<file path="src/rtl/regfile_port_sequencer.sv">
// Purpose: sole owner of the integer register file write port (WE3/A3/WD3); runs a
//          clear sweep of x1..x31 after reset or on request, then arbitrates core vs debug.
// Latency: combinational port drive in the same cycle; a clear sweep occupies 31 cycles.
// Backpressure: core is stalled during clear and on a forced debug grant; debug is
//          held off (dbg_ready_o=0) while the core owns the port, bounded by STARVE_LIMIT.
//
// Ports:
//   clk_i, rst_ni                      clock (rising edge), async active-low reset
//   clr_req_i                          one-cycle pulse requesting a full clear (ignored while clearing)
//   core_we_i/core_a_i/core_wd_i       core writeback request
//   dbg_valid_i/dbg_a_i/dbg_wd_i       debug/loader write request (held until dbg_ready_o)
//   dbg_ready_o                        debug write accepted this cycle
//   core_stall_o                       core must re-present its writeback next cycle
//   busy_o                             clear sweep in progress
//   we3_o/a3_o/wd3_o                   register file write port
module regfile_port_sequencer #(
    parameter int unsigned     XLEN         = 32,
    parameter int unsigned     INIT_IDX     = 9,
    parameter logic [XLEN-1:0] INIT_VAL     = 'h0000_2004,
    parameter int unsigned     STARVE_LIMIT = 4
) (
    input  logic            clk_i,
    input  logic            rst_ni,
    input  logic            clr_req_i,
    input  logic            core_we_i,
    input  logic [4:0]      core_a_i,
    input  logic [XLEN-1:0] core_wd_i,
    input  logic            dbg_valid_i,
    input  logic [4:0]      dbg_a_i,
    input  logic [XLEN-1:0] dbg_wd_i,
    output logic            dbg_ready_o,
    output logic            core_stall_o,
    output logic            busy_o,
    output logic            we3_o,
    output logic [4:0]      a3_o,
    output logic [XLEN-1:0] wd3_o
);

    typedef enum logic {
        ST_CLEAR = 1'b0,
        ST_RUN   = 1'b1
    } state_e;

    localparam int unsigned      CW        = (STARVE_LIMIT < 1) ? 1 : $clog2(STARVE_LIMIT + 1);
    localparam logic [CW-1:0]    LIMIT     = CW'(STARVE_LIMIT);
    localparam logic [4:0]       IDX_FIRST = 5'd1;
    localparam logic [4:0]       IDX_LAST  = 5'd31;
    localparam logic [4:0]       INIT_A    = 5'(INIT_IDX);

    state_e         state_q, state_d;
    logic [4:0]     clr_idx_q, clr_idx_d;
    logic [CW-1:0]  starve_q, starve_d;
    logic           forced;

    always_ff @(posedge clk_i or negedge rst_ni) begin
        if (!rst_ni) begin
            state_q   <= ST_CLEAR;
            clr_idx_q <= IDX_FIRST;
            starve_q  <= '0;
        end else begin
            state_q   <= state_d;
            clr_idx_q <= clr_idx_d;
            starve_q  <= starve_d;
        end
    end

    always_comb begin
        state_d      = state_q;
        clr_idx_d    = clr_idx_q;
        starve_d     = starve_q;
        we3_o        = 1'b0;
        a3_o         = '0;
        wd3_o        = '0;
        dbg_ready_o  = 1'b0;
        core_stall_o = 1'b1;
        busy_o       = 1'b1;
        // Forced grant only makes sense with a request present; debug holds its
        // request until accepted, so in practice valid is always high here.
        forced       = dbg_valid_i && (starve_q == LIMIT);

        // Outputs are gated by the reset pin itself so they drop the moment reset
        // asserts, not at the next edge.
        if (rst_ni) begin
            case (state_q)
                ST_CLEAR: begin
                    we3_o    = 1'b1;
                    a3_o     = clr_idx_q;
                    wd3_o    = (clr_idx_q == INIT_A) ? INIT_VAL : '0;
                    starve_d = '0;
                    if (clr_idx_q == IDX_LAST) begin
                        state_d   = ST_RUN;
                        clr_idx_d = IDX_FIRST;
                    end else begin
                        clr_idx_d = clr_idx_q + 5'd1;
                    end
                end

                ST_RUN: begin
                    busy_o       = 1'b0;
                    core_stall_o = 1'b0;
                    if (forced) begin
                        // Debug has waited long enough: steal one cycle from the core.
                        we3_o        = 1'b1;
                        a3_o         = dbg_a_i;
                        wd3_o        = dbg_wd_i;
                        dbg_ready_o  = 1'b1;
                        core_stall_o = 1'b1;
                    end else if (core_we_i) begin
                        we3_o = 1'b1;
                        a3_o  = core_a_i;
                        wd3_o = core_wd_i;
                    end else if (dbg_valid_i) begin
                        we3_o       = 1'b1;
                        a3_o        = dbg_a_i;
                        wd3_o       = dbg_wd_i;
                        dbg_ready_o = 1'b1;
                    end

                    if (dbg_valid_i && !dbg_ready_o) begin
                        starve_d = (starve_q == LIMIT) ? starve_q : starve_q + CW'(1);
                    end else begin
                        starve_d = '0;
                    end

                    // The port still follows the run rules this cycle; the sweep
                    // starts from x1 on the next one.
                    if (clr_req_i) begin
                        state_d   = ST_CLEAR;
                        clr_idx_d = IDX_FIRST;
                        starve_d  = '0;
                    end
                end

                default: begin
                    state_d   = ST_CLEAR;
                    clr_idx_d = IDX_FIRST;
                    starve_d  = '0;
                end
            endcase
        end
    end

endmodule

</file>
<file path="config.mk">
export PLATFORM = ihp-sg13g2
export DESIGN_NAME = regfile_port_sequencer
export DESIGN_NICKNAME = d
export VERILOG_FILES = /design/src/rtl/regfile_port_sequencer.sv
export SDC_FILE = /design/constraint.sdc
export NUM_CORES = 1
export LEC_CHECK = 0
export BUFFER_PORTS_ARGS = -buffer_cell sg13g2_buf_2
export CELL_PAD_IN_SITES_DETAIL_PLACEMENT = 2
export CELL_PAD_IN_SITES_GLOBAL_PLACEMENT = 2
export CORE_MARGIN = 20
export CORE_UTILIZATION = 19
export DETAILED_ROUTE_END_ITERATION = 10
export PLACE_DENSITY = 0.83
export SLEW_MARGIN = 40
export SYNTH_ARGS = -nofsm -noshare
export SYNTH_HDL_FRONTEND = slang
export SYNTH_SLANG_ARGS = --single-unit
</file>
<file path="constraint.sdc">
create_clock -name clk_i -period 1.2 [get_ports clk_i]
set_input_delay 0.06 -clock clk_i [delete_from_list [all_inputs] [get_ports clk_i]]
set_output_delay 0.06 -clock clk_i [all_outputs]
set_load 0.1 [all_outputs]
</file>
<file path="ihp-sg13g2_excerpts/config.mk">
# Excerpt of ihp-sg13g2/config.mk
# A value set with ?= is a default, which the design's own settings replace.
export DONT_USE_CELLS += \
sg13g2_lgcp_1 \
sg13g2_sighold \
sg13g2_slgcp_1 \
sg13g2_dfrbp_2
export IO_PLACER_V ?= Metal2
export IO_PLACER_H ?= Metal3
export CORE_MARGIN ?= 17.5
export PLACE_DENSITY ?= 0.65
export MIN_ROUTING_LAYER    ?= Metal2
export MAX_ROUTING_LAYER    ?= Metal5
</file>
<file path="ihp-sg13g2_excerpts/tech.lef">
# Excerpt of ihp-sg13g2/lef/sg13g2_tech.lef
LAYER Metal2
  TYPE ROUTING ;
  DIRECTION VERTICAL ;
  PITCH 0.48 ;
  WIDTH 0.20 ;
END Metal2
LAYER Metal3
  TYPE ROUTING ;
  DIRECTION HORIZONTAL ;
  PITCH 0.42 ;
  WIDTH 0.20 ;
END Metal3
LAYER Metal4
  TYPE ROUTING ;
  DIRECTION VERTICAL ;
  PITCH 0.48 ;
  WIDTH 0.20 ;
END Metal4
LAYER Metal5
  TYPE ROUTING ;
  DIRECTION HORIZONTAL ;
  PITCH 0.42 ;
  WIDTH 0.20 ;
END Metal5
# Excerpt of ihp-sg13g2/lef/sg13g2_stdcell.lef
SITE CoreSite
  CLASS CORE ;
  SIZE 0.48 BY 3.78 ;
END CoreSite
</file>
<file path="ihp-sg13g2_excerpts/setRC.tcl">
# Excerpt of ihp-sg13g2/setRC.tcl
# Resistance in kohm and capacitance in pF, per um of wire. Final timing uses extracted values instead.
set_layer_rc -layer Metal2 -resistance 2.53519E-03 -capacitance 1.69121E-04
set_layer_rc -layer Metal3 -resistance 1.54329E-03 -capacitance 1.82832E-04
set_layer_rc -layer Metal4 -resistance 6.31424E-04 -capacitance 1.66454E-04
set_layer_rc -layer Metal5 -resistance 6.84051E-04 -capacitance 8.57431E-05
set_wire_rc -signal -resistance 2.07259E-03 -capacitance 1.73072E-04
set_wire_rc -clock -resistance 2.48603E-03 -capacitance 1.44812E-04
</file>
<file path="ihp-sg13g2_excerpts/cells.lib">
/* An excerpt, not the whole library; the values are those that the flow read. Cells: for some kinds
   of gate, the type with the most instances after synthesis (run 1). Some cells of the worst setup
   path after synthesis (run 1) are included. Some of that path's arcs have their delay table, in
   full. Everything else is left out. */
/* ihp-sg13g2/lib/sg13g2_stdcell_typ_1p20V_25C.lib */
library (sg13g2_stdcell_typ_1p20V_25C) {
  delay_model : table_lookup;
  capacitive_load_unit (1,pf);
  leakage_power_unit : "1pW";
  time_unit : "1ns";
  voltage_unit : "1V";
  nom_temperature : 25;
  nom_voltage : 1.2;
  operating_conditions (sg13g2_stdcell_typ_1p20V_25C) {
    process : 1;
    temperature : 25;
    voltage : 1.2;
  }
  lu_table_template (TIMING_DELAY_7x7ds1) {
    variable_1 : input_net_transition;
    variable_2 : total_output_net_capacitance;
  }
  cell (sg13g2_a21oi_1) {
    area : 9.072;
    cell_leakage_power : 114.477;
    pin (Y) {
      direction : "output";
      function : "!((A1*A2)+B1)";
    }
    pin (A1) {
      direction : "input";
      capacitance : 0.00301392;
      rise_capacitance : 0.00298592;
      fall_capacitance : 0.00304192;
    }
    pin (A2) {
      direction : "input";
      capacitance : 0.00304949;
      rise_capacitance : 0.00309582;
      fall_capacitance : 0.00300316;
    }
    pin (B1) {
      direction : "input";
      capacitance : 0.00287829;
      rise_capacitance : 0.0029488;
      fall_capacitance : 0.00280779;
    }
  }
  cell (sg13g2_dfrbpq_1) {
    area : 48.9888;
    cell_leakage_power : 510.516;
    pin (Q) {
      direction : "output";
      function : "IQ";
    }
    pin (CLK) {
      direction : "input";
      capacitance : 0.00276968;
      rise_capacitance : 0.00296935;
      fall_capacitance : 0.00253673;
    }
    pin (D) {
      direction : "input";
      capacitance : 0.00141962;
      rise_capacitance : 0.00140953;
      fall_capacitance : 0.00142972;
    }
    pin (RESET_B) {
      direction : "input";
      capacitance : 0.00508666;
      rise_capacitance : 0.00509659;
      fall_capacitance : 0.00507838;
    }
    ff (IQ,IQN) {
      clear : "RESET_B'";
      clocked_on : "CLK";
      next_state : "D";
    }
  }
  cell (sg13g2_inv_1) {
    area : 5.4432;
    cell_leakage_power : 63.0032;
    pin (Y) {
      direction : "output";
      function : "!(A)";
    }
    pin (A) {
      direction : "input";
      capacitance : 0.00286745;
      rise_capacitance : 0.0029192;
      fall_capacitance : 0.00281571;
    }
  }
  cell (sg13g2_nand2_1) {
    area : 7.2576;
    cell_leakage_power : 81.2456;
    pin (Y) {
      direction : "output";
      function : "!(A*B)";
    }
    pin (A) {
      direction : "input";
      capacitance : 0.00288593;
      rise_capacitance : 0.00292764;
      fall_capacitance : 0.00284422;
    }
    pin (B) {
      direction : "input";
      capacitance : 0.00297812;
      rise_capacitance : 0.00309603;
      fall_capacitance : 0.0028602;
    }
  }
  cell (sg13g2_nand3_1) {
    area : 9.072;
    pin (Y) {
      direction : "output";
      function : "!(A*B*C)";
      timing () {
        related_pin : "C";
        timing_sense : negative_unate;
        timing_type : combinational;
        cell_fall (TIMING_DELAY_7x7ds1) {
          index_1 ("0.0186, 0.0966, 0.174, 0.3294, 0.6408, 1.263, 2.5074");
          index_2 ("0.001, 0.0234, 0.039, 0.0648, 0.108, 0.18, 0.3");
          values ( \
            "0.0571511, 0.192513, 0.285443, 0.439264, 0.696317, 1.12471, 1.839", \
            "0.0828929, 0.223763, 0.317191, 0.471129, 0.728545, 1.15743, 1.87152", \
            "0.099889, 0.250183, 0.344842, 0.499122, 0.756678, 1.18554, 1.8998", \
            "0.123249, 0.295429, 0.395541, 0.55316, 0.811579, 1.24064, 1.95658", \
            "0.153729, 0.37037, 0.482429, 0.65214, 0.919915, 1.35218, 2.06685", \
            "0.191117, 0.4857, 0.621321, 0.817591, 1.11162, 1.56554, 2.29138", \
            "0.248953, 0.650458, 0.832689, 1.07665, 1.42319, 1.93123, 2.70611" \
          );
        }
      }
    }
    pin (A) {
      direction : "input";
      capacitance : 0.00287977;
      rise_capacitance : 0.00291574;
      fall_capacitance : 0.0028438;
    }
    pin (B) {
      direction : "input";
      capacitance : 0.00300949;
      rise_capacitance : 0.00311491;
      fall_capacitance : 0.00290407;
    }
    pin (C) {
      direction : "input";
      capacitance : 0.00297917;
      rise_capacitance : 0.00310025;
      fall_capacitance : 0.00285809;
    }
  }
  cell (sg13g2_o21ai_1) {
    area : 9.072;
    cell_leakage_power : 126.64;
    pin (Y) {
      direction : "output";
      function : "!((A1+A2)*B1)";
      timing () {
        related_pin : "A2";
        timing_sense : negative_unate;
        timing_type : combinational;
        cell_rise (TIMING_DELAY_7x7ds1) {
          index_1 ("0.0186, 0.0966, 0.174, 0.3294, 0.6408, 1.263, 2.5074");
          index_2 ("0.001, 0.0234, 0.039, 0.0648, 0.108, 0.18, 0.3");
          values ( \
            "0.0584838, 0.216364, 0.323736, 0.501108, 0.797254, 1.29094, 2.11355", \
            "0.0878974, 0.251992, 0.359716, 0.537206, 0.834034, 1.32767, 2.1505", \
            "0.108542, 0.286795, 0.394957, 0.572486, 0.869307, 1.3633, 2.186", \
            "0.138326, 0.351492, 0.466028, 0.646014, 0.942668, 1.43697, 2.25916", \
            "0.182284, 0.454787, 0.590403, 0.787454, 1.09313, 1.58775, 2.4096", \
            "0.246029, 0.602823, 0.773941, 1.01491, 1.36082, 1.8818, 2.7062", \
            "0.341258, 0.812032, 1.03885, 1.34698, 1.78162, 2.39048, 3.28783" \
          );
        }
      }
    }
    pin (A1) {
      direction : "input";
      capacitance : 0.00337155;
      rise_capacitance : 0.00346418;
      fall_capacitance : 0.00327892;
    }
    pin (A2) {
      direction : "input";
      capacitance : 0.0033406;
      rise_capacitance : 0.00352754;
      fall_capacitance : 0.00315366;
    }
    pin (B1) {
      direction : "input";
      capacitance : 0.00320963;
      rise_capacitance : 0.00329962;
      fall_capacitance : 0.00311964;
    }
  }
  cell (sg13g2_or2_1) {
    area : 9.072;
    pin (X) {
      direction : "output";
      function : "(A+B)";
      timing () {
        related_pin : "A";
        timing_sense : positive_unate;
        timing_type : combinational;
        cell_fall (TIMING_DELAY_7x7ds1) {
          index_1 ("0.0186, 0.0966, 0.174, 0.3294, 0.6408, 1.263, 2.5074");
          index_2 ("0.001, 0.0234, 0.039, 0.0648, 0.108, 0.18, 0.3");
          values ( \
            "0.0927283, 0.157376, 0.193404, 0.251186, 0.347438, 0.507274, 0.773598", \
            "0.122088, 0.187558, 0.223618, 0.281505, 0.377676, 0.537585, 0.803749", \
            "0.142595, 0.209748, 0.246085, 0.304107, 0.400403, 0.56034, 0.826462", \
            "0.172335, 0.242905, 0.279786, 0.338107, 0.434607, 0.594686, 0.861024", \
            "0.213307, 0.291009, 0.328787, 0.387454, 0.484162, 0.64445, 0.910705", \
            "0.26711, 0.357022, 0.396859, 0.456482, 0.553222, 0.713341, 0.979829", \
            "0.336375, 0.446058, 0.490839, 0.553883, 0.653295, 0.813734, 1.08136" \
          );
        }
      }
    }
    pin (A) {
      direction : "input";
      capacitance : 0.00246875;
      rise_capacitance : 0.0024593;
      fall_capacitance : 0.00247819;
    }
    pin (B) {
      direction : "input";
      capacitance : 0.00229712;
      rise_capacitance : 0.00234896;
      fall_capacitance : 0.00224527;
    }
  }
}
</file>
======== Cells and area after synthesis (run 1), for the excerpt's cell types ========
cells by type
  library cell                   count  area of all instances (µm²)
  o21ai_1                        39     353.8
  inv_1                          39     212.3
  nand2_1                        34     246.8
  a21oi_1                        11     99.8
  dfrbpq_1                       9      440.9
  nand3_1                        9      81.6
  or2_1                          2      18.1
  types not in the excerpt (18)  51     578.8
  all cells                      194    2032.1

======== Worst setup path after synthesis (run 1), arc by arc ========
No wires, ideal clock.
launch
  kind .................................... reg2out
  clock arrival at the launching flip-flop .. 0.0000 ns
arcs
  library cell  pins    edges       slew at the input (ns)  fanout  output load (pF)  cell delay (ns)
  dfrbpq_1      CLK->Q  rise->fall  0.0000                  5       0.0168            0.1840
  or2_1         A->X    fall->fall  0.0599                  2       0.0063            0.1237
  o21ai_1       A2->Y   fall->rise  0.0380                  4       0.0124            0.1470
  nand3_1       C->Y    rise->fall  0.1580                  1       0.0029            0.1092
  a221oi_1      B1->Y   fall->rise  0.0601                  1       0.1000            0.9872
end of the path
  arrival ................................. 1.5510 ns
  required time ........................... 1.1400 ns
  setup slack ............................. -0.4110 ns

==> results.json, run 1 <==
{
  "routed.top_layer": "Metal4",
  "synthTopCellsByCount": "39 x inv_1, 39 x o21ai_1, 34 x nand2_1",
  "drive_gt1_frac": 0.455,
  "start_util": 0.200,
  "grt_pass1_vias": 1888,
  "drt-metal2-wl_mm": 6.64,
  "antenna_found_initial": 0,
  "die_w_um": 143,
  "hold_viol": 0,
  "p_leak_nw": 395,
  "fillCellCount": 689,
  "failed_checks": "negative setup slack",
  "gp_congestion": 0.472,
  "ios": 120,
  "fmax_mhz": 703,
  "cts.path.max_buffers": 2,
  "cp_max_fo": 7,
  "power.density_mw_per_mm2": 639,
  "rsz0062_at_grt": "yes",
  "syn_nets": 273,
  "setup_ws_ps": -223,
  "r2r_cells": 5,
  "worst-path-buf-inv": 3,
  "crit_arrival_ps": 1360,
  "vias": 1753,
  "synth.area.top_cells": "dfrbpq_1 22%, o21ai_1 17%, nand2_1 12%, inv_1 10%, a21oi_1 4.9%",
  "p_total_mw": 3.03,
  "rows": 26,
  "netSwitchingPower_mw": 1.42,
  "synthCells": 194,
  "dpl.hpwl_mm": 9.86,
  "ff_latch_area_sq_um": 446,
  "ys_types": 25,
  "areaGrowthSynthToFinish_pct": 133,
  "required_ps": 1140,
  "post_drt_wl_per_cell_um": 35.1,
  "die_h_um": 143,
  "switching_share": 0.468,
  "cts_tree": "built",
  "grt_start_max_net_pins": 9,
  "cts_sinks": 9,
  "clkTransAtPathRegs_ps": 40,
  "metal4_length_um": 174,
  "multi_input_area_sq_mm": 0.00126,
  "cap_viol_max_count": 0,
  "core_area_sq_mm": 0.0101,
  "cp.depth": 7,
  "antennaDiodeCount": 0,
  "crit_path_start": "starve_q[0]",
  "critPathMaxStageDelay_ps": 230,
  "seq_power_share": 0.217,
  "worstSetupStartpointType": "flop",
  "antenna_left": 0,
  "clkPwrFrac": 0.057,
  "root_buffer": "buf_4",
  "nNetsFinal": 416,
  "nWellTaps": 0,
  "final_max_slew_viol_count": 0,
  "grt_pass1_wl_mm": 16.1,
  "skew_ps": 3.01,
  "crit_family": "buffers and inverters",
  "endpoint_kind": "output pin",
  "track_usage": 0.0738,
  "maxSlewHeadroom": 0.895,
  "cp-endpoint": "wd3_o[23]",
  "internal-power_mw": 1.61,
  "postLayoutCoreUtil": 0.467,
  "period_minus_slack_ps": 1420,
  "overflow": 0,
  "h-tree-depth": 1,
  "peakVddDrop_mv": 6.93,
  "worst_r2r_startpoint": "state_q",
  "ys_seq_elements": 9,
  "syn_area_sq_mm": 0.00203,
  "synth_top_cell_by_area": "dfrbpq_1",
  "numCtsBuffers": 3,
  "post-place-ws_ps": -90.9,
  "tightest_slew_ps": 264,
  "synth-seq-area-share": 0.217,
  "detail_route.vias_per_cell": 5.22,
  "r2r_slack_ps": 110,
  "hp-class": "input pin to flop",
  "drt_iter0_drc": 83,
  "drv_fanout": 0,
  "period_share": 1.19,
  "dr_wl_metal3_mm": 4.97,
  "clock_latency_ps": 170,
  "firstDrtPassIters": 4,
  "synth_ff_type": "dfrbpq_1",
  "status": "finished, violations left",
  "crit_path_cell_trace": "or2_1, o21ai_1, nand3_1, buf_4, buf_4, o21ai_1, buf_16",
  "die_area_sq_mm": 0.0206,
  "setup_viol": 37,
  "r2r-end": "starve_q[0]",
  "synth_top_cell_area_share": 0.217,
  "avgSynthCellArea_sq_um": 10.5,
  "drcViolationCount": 0,
  "ys_warn_count": 1,
  "crit_slowest_cell": "o21ai_1",
  "pwr-share-comb": 0.725,
  "drt_wl_total_mm": 11.8,
  "critPathKind": "flop to output pin",
  "io_buffers": 119
}
placed cells by master, fill, tap and decap left out, types with 3 or more instances in the layout:
cell type,count
o21ai_1,39
a21o_1,5
a21oi_1,6
inv_1,39
buf_16,36
nand2_1,34
and2_1,3
dfrbpq_2,3
a21oi_2,6
nand2b_1,4
buf_8,7
nor3_1,3
buf_4,9
nor2b_1,3
nand3_1,9
buf_1,12
nor2_1,8
buf_2,88
dfrbpq_1,6
flip-flops by register name, summed over array words and instances (netlist names):
register   count
starve_q       3
clr_idx_q      5
state_q        1
layout make-up:
class,instances,share of cell area
timing repair buffer,149,0.585
inverter,39,0.0459
clock inverter,1,0.00115
clock buffer,3,0.00919
multi-input combinational,135,0.265
sequential,9,0.0942
how the worst min path moves through the flow:
stage,startpoint,endpoint,depth (start not counted)
after floorplan,clr_req_i,state_q,1
after global placement,clr_req_i,state_q,2
after detailed placement,clr_req_i,state_q,2
after CTS,clr_req_i,state_q,2
after global routing,clr_req_i,state_q,2
final,clr_req_i,state_q,2
per-layer routing:
layer | track usage | up-vias
Metal4 | 0 | 0
Metal2 | 0.194 | 820
Metal5 | 0 | -
Metal3 | 0.111 | 21
Metal1 | - | 912
cell families after synthesis:
group | synth area share
and+or+nand+nor | 0.293
buffers and inverters | 0.181
DFF | 0.217
xor gates and xnor gates | 0.0214
AOI/OAI and AO/OA | 0.287
power by group through the flow:
stage	Combinational, mW	Sequential [mW]	Clock, mW
global placement	2.01	0.644	0
detailed placement	2.07	0.659	0
CTS	2.14	0.652	0.166
floorplan	1.11	0.616	0
global route	2.29	0.673	0.188
finish	2.20	0.658	0.173
what timing repair did:
item / in CTS / in global routing
resized for setup: 17 / 10
setup buffers: 6 / 6
hold buffers: 0 / 0
setup endpoints to repair: 38 / 38
pin swaps: 10 / 12
metrics by stage:
step                      hold slack (ps)  cells  cell area, sq um  TNS, ps
after global routing                 71.9    336              4740    -9350
after global placement                218    322              4490        0
after CTS                            59.5    331              4660    -5170
final                                52.3    336              4740    -5740
after detailed placement              236    322              4490     -894
after floorplan                       139    194              2050   -11340
Note: power is estimated with default switching activity, not from simulation.
==> run 2: changes to the inputs <==
Settings changed: SETUP_SLACK_MARGIN set to 0.5.
==> run 2 against run 1 <==
The flow still finishes with violations (negative setup slack). Clock power increased by 3%. First-iteration DRC count fell by 4.8%. Highest routed layer unchanged. Sequential share of layout area decreased by 0.53 points. Power increased by 6.3%. Flip-flop and latch count stayed put.
==> results.json, run 2 (synthesis results as in run 1) <==
{
  "die_area_sq_mm": 0.0206,
  "cp.depth": 7,
  "antennaDiodeCount": 0,
  "core_area_sq_mm": 0.0101,
  "nWellTaps": 0,
  "r2r_cells": 8,
  "dr_wl_metal3_mm": 5.24,
  "ios": 120,
  "clkTransAtPathRegs_ps": 40,
  "final_cell_mix": "87 x buf_2, 39 x o21ai_1, 39 x buf_16",
  "period_minus_slack_ps": 1440,
  "cp_max_fo": 8,
  "drt_wl_total_mm": 12.6,
  "status": "finished, violations left",
  "io_buffers": 119,
  "firstDrtPassIters": 4,
  "placed_cells_incl_taps": 320,
  "setup_viol": 37,
  "setup-tns-final_ps": -6780,
  "rows": 26,
  "r2r_slack_ps": 190,
  "rsz0062_at_grt": "yes",
  "worst_r2r_startpoint": "starve_q[0]",
  "peakVddDrop_mv": 10.9,
  "period_share": 1.20,
  "h-tree-depth": 1,
  "hold_viol": 0,
  "track_usage": 0.0678,
  "critPathKind": "flop to output pin",
  "worstSetupStartpointType": "flop",
  "required_ps": 1140,
  "multi_input_area_sq_mm": 0.00130,
  "failed_checks": "negative setup slack",
  "setup_ws_ps": -242,
  "skew_ps": 1.27,
  "drt_iter0_drc": 79,
  "largest_reg_flops": 5,
  "power.density_mw_per_mm2": 631,
  "p_leak_nw": 384,
  "hp-class": "input pin to flop",
  "dpl.hpwl_mm": 9.05,
  "cap_viol_max_count": 0,
  "clock_latency_ps": 180,
  "drt-metal2-wl_mm": 7.23,
  "grt_start_max_net_pins": 9,
  "metal4_length_um": 119,
  "numCtsBuffers": 3,
  "cts.path.max_buffers": 2,
  "ctsHoldBuffers": 0,
  "crit_path_cell_trace": "or2_1, o21ai_1, nand3_1, buf_8, buf_16, o21ai_1, buf_16",
  "cts_sinks": 9,
  "ff_latch_area_sq_um": 454,
  "antenna_left": 0,
  "top_register": "clr_idx_q",
  "fmax_mhz": 694,
  "drv_fanout": 0,
  "detail_route.vias_per_cell": 5.37,
  "overflow": 0,
  "root_buffer": "buf_4",
  "reg.largest.list": "clr_idx_q: 5 flops, starve_q: 3 flops, state_q: 1 flops",
  "holdPathStages": 2,
  "endpoint_kind": "output pin",
  "start_util": 0.200,
  "crit_arrival_ps": 1380,
  "grt_pass1_vias": 1876,
  "dpl_cell_area_sq_mm": 0.00447,
  "post_drt_wl_per_cell_um": 36.0,
  "die_w_um": 143,
  "design_area_sq_mm": 0.00511,
  "drive_gt1_frac": 0.503,
  "drcViolationCount": 0,
  "r2r-end": "starve_q[2]",
  "critPathMaxStageDelay_ps": 220,
  "antenna_found_initial": 0,
  "postLayoutCoreUtil": 0.503,
  "hold_start": "clr_req_i",
  "worst-path-buf-inv": 3,
  "holdWs_ps": 49.3,
  "final_max_slew_viol_count": 0,
  "nNetsFinal": 430,
  "tightest_slew_ps": 261,
  "gp_congestion": 0.500,
  "crit_family": "compound AO/OA/AOI/OAI gates",
  "min_to": "state_q",
  "fillCellCount": 649,
  "areaGrowthSynthToFinish_pct": 151,
  "grt_pass1_wl_mm": 15.0,
  "die_h_um": 143,
  "fin_cells": 350,
  "cts_tree": "built",
  "maxSlewHeadroom": 0.896,
  "final_common_cell": "buf_2",
  "crit_slowest_cell": "o21ai_1",
  "vias": 1881
}
[run 2: area by class of cell]
class / count / area share
repair buffers: 163 / 0.601
multi-input cells: 135 / 0.254
flip-flops and latches: 9 / 0.0888
inverters: 39 / 0.0469
clock buffers: 3 / 0.00853
clock inverters: 1 / 0.00107
[run 2: worst max-delay path by stage]
stage / from / to / slack [ps]
floorplan: starve_q[1] / a3_o[4] / -410
global route: starve_q[1] / wd3_o[28] / -330
CTS: starve_q[1] / wd3_o[10] / -150
detailed placement: starve_q[0] / a3_o[0] / -40
global placement: starve_q[1] / wd3_o[29] / 40
finish: starve_q[1] / wd3_o[8] / -240
[run 2: timing repair]
item,in CTS,in global routing
setup buffers,18,8
gates resized for setup,38,23
pin swaps,16,14
setup endpoints to repair,50,50
[run 2: power breakdown]
part | internal, mW | switching, mW
Clock | 0.0945 | 0.0845
Sequential | 0.569 | 0.105
Combinational | 1.09 | 1.28
[run 2: through the flow]
| step | setup slack, ps | power, mW |
|---|---|---|
| after floorplan | -408 | 1.79 |
| after global placement | 43.6 | 2.64 |
| after detailed placement | -37.1 | 2.69 |
| after CTS | -150 | 3.06 |
| after global routing | -326 | 3.35 |
| final | -242 | 3.22 |
[run 2: layer usage]
metal	global-route usage	up-vias	part of all wire
Metal3	0.103	22	0.42
Metal1	-	938	-
Metal2	0.177	921	0.57
Metal5	0	-	0
Metal4	0	0	0.0094
==> run 3: changes to the inputs <==
Settings changed: BUFFER_PORTS_ARGS -buffer_cell sg13g2_buf_2 to -buffer_cell sg13g2_buf_4.
==> run 3 against run 2 <==
The run still ends with negative setup slack unresolved. Core utilization is 3.0 points lower. Critical path depth stayed put. Via count is 8.0% lower. Clock power is 8% lower. Highest routed layer unchanged.
==> results.json, run 3 (synthesis results as in run 1) <==
{
  "grt_pass1_wl_mm": 14.6,
  "post_drt_wl_per_cell_um": 31.1,
  "worstSetupStartpointType": "flop",
  "start_util": 0.200,
  "p_leak_nw": 392,
  "ios": 120,
  "antennaDiodeCount": 0,
  "endpoint_kind": "output pin",
  "root_buffer": "buf_4",
  "metal4_length_um": 15,
  "crit_path_cell_trace": "or2_1, o21ai_1, nand3_1, buf_8, buf_8, o21ai_1, buf_8",
  "clock_latency_ps": 170,
  "dpl.hpwl_mm": 8.77,
  "hp-class": "input pin to flop",
  "failed_checks": "negative setup slack",
  "crit_slowest_cell": "dfrbpq_2",
  "holdPathStages": 2,
  "required_ps": 1140,
  "holdWs_ps": 51.1,
  "numCtsBuffers": 3,
  "r2r_cells": 8,
  "cts_sinks": 9,
  "setup_viol": 36,
  "drt-metal2-wl_mm": 6.01,
  "final_max_slew_viol_count": 0,
  "period_minus_slack_ps": 1280,
  "hold_viol": 0,
  "ctsHoldBuffers": 0,
  "fmax_mhz": 778,
  "cts.path.max_buffers": 2,
  "critPathKind": "flop to output pin",
  "ff_latch_area_sq_um": 454,
  "grt_pass1_vias": 1922,
  "clkPwrFrac": 0.055,
  "rows": 26,
  "antenna_left": 0,
  "die_h_um": 143,
  "setup-tns-final_ps": -2350,
  "skew_ps": 0.316,
  "r2r_slack_ps": 230,
  "power.density_mw_per_mm2": 621,
  "crit_family": "buffers and inverters",
  "top_register": "clr_idx_q",
  "hold_start": "clr_req_i",
  "overflow": 0,
  "internal-power_mw": 1.63,
  "cap_viol_max_count": 0,
  "grt_start_max_net_pins": 9,
  "worst-path-buf-inv": 3,
  "nWellTaps": 0,
  "multi_input_area_sq_mm": 0.00130,
  "drt_iter0_drc": 48,
  "period_share": 1.07,
  "r2r-end": "starve_q[1]",
  "status": "finished, violations left",
  "cts_tree": "built",
  "drv_fanout": 0,
  "vias": 1731,
  "gp_congestion": 0.501,
  "areaGrowthSynthToFinish_pct": 136,
  "rsz0062_at_grt": "yes",
  "final_common_cell": "buf_4",
  "io_buffers": 119,
  "fillCellCount": 672,
  "critPathMaxStageDelay_ps": 190,
  "worst_r2r_startpoint": "starve_q[0]",
  "min_to": "state_q",
  "cp_max_fo": 7,
  "pwr-share-comb": 0.723,
  "crit_path_frequent_cell": "buf_8",
  "crit_arrival_ps": 1220,
  "antenna_found_initial": 0,
  "detail_route.vias_per_cell": 5.05,
  "track_usage": 0.0655,
  "drt_wl_total_mm": 10.7,
  "drcViolationCount": 0,
  "peakVddDrop_mv": 5.83,
  "h-tree-depth": 1,
  "seq_power_share": 0.221,
  "maxSlewHeadroom": 0.925,
  "nNetsFinal": 423,
  "final_cell_mix": "82 x buf_4, 50 x buf_8, 39 x o21ai_1",
  "firstDrtPassIters": 4,
  "die_w_um": 143,
  "switching_share": 0.454,
  "core_area_sq_mm": 0.0101,
  "largest_reg_flops": 5,
  "netSwitchingPower_mw": 1.35,
  "setup_ws_ps": -84.7,
  "clkTransAtPathRegs_ps": 40,
  "die_area_sq_mm": 0.0206,
  "reg.largest.list": "clr_idx_q: 5 flops, starve_q: 3 flops, state_q: 1 flops",
  "drive_gt1_frac": 0.504,
  "dr_wl_metal3_mm": 4.66,
  "tightest_slew_ps": 187
}
## run 3: cell type report
class,count,share of cell area
clock buffers,3,0.00907
flip-flops and latches,9,0.0944
repair buffers,156,0.575
inverters,39,0.0495
clock inverters,1,0.00113
multi-input cells,135,0.271
## run 3: worst max path at each step
stage	cells past startpoint	end	start	slack [ps]
floorplan	4	a3_o[4]	starve_q[1]	-410
global placement	7	wd3_o[25]	starve_q[1]	70
detailed placement	7	wd3_o[17]	starve_q[0]	30
CTS	7	wd3_o[7]	starve_q[1]	-70
global route	7	wd3_o[20]	starve_q[1]	-160
finish	7	wd3_o[17]	starve_q[1]	-80
## run 3: repair_timing
item                                    CTS  global route
setup buffers                            13             5
resized for setup                        78            13
cloned                                    0             0
endpoints found under the setup margin   50            50
hold endpoints to repair                  0             0
pin swaps                                16            12
## run 3: per-layer routing
metal | track usage | vias up | part of all wire
Metal1 | - | 927 | -
Metal3 | 0.102 | 6 | 0.44
Metal4 | 0 | 0 | 0.0014
Metal2 | 0.168 | 798 | 0.56
Metal5 | 0 | - | 0
## run 3: worst reg2reg max path: stages, from the launching register on
cell	delay, ps
dfrbpq_2	190
buf_1	80
buf_2	90
nor2_2	90
a21oi_2	130
buf_1	90
buf_1	70
a21oi_2	80
nor2_1	50
## run 3: metrics by stage
stage                     cells   util  area (sq um)  setup WS, ps  power, mW
final                       343  0.474          4800         -84.7       2.98
after floorplan             194      -          2120          -408       1.79
after detailed placement    321  0.378          3830          29.0       2.29
after global placement      321  0.378          3830          68.5       2.27
after CTS                   338  0.461          4670         -72.1       2.87
after global routing        343  0.474          4800          -158       3.10
## run 3: power groups by stage
| stage | clock [mW] | combinational (mW) | sequential, mW |
|---|---|---|---|
| final | 0.165 | 2.16 | 0.660 |
| after global routing | 0.179 | 2.25 | 0.673 |
| after CTS | 0.164 | 2.05 | 0.656 |
| after detailed placement | 0 | 1.63 | 0.666 |
| after global placement | 0 | 1.60 | 0.662 |
| after floorplan | 0 | 1.16 | 0.632 |
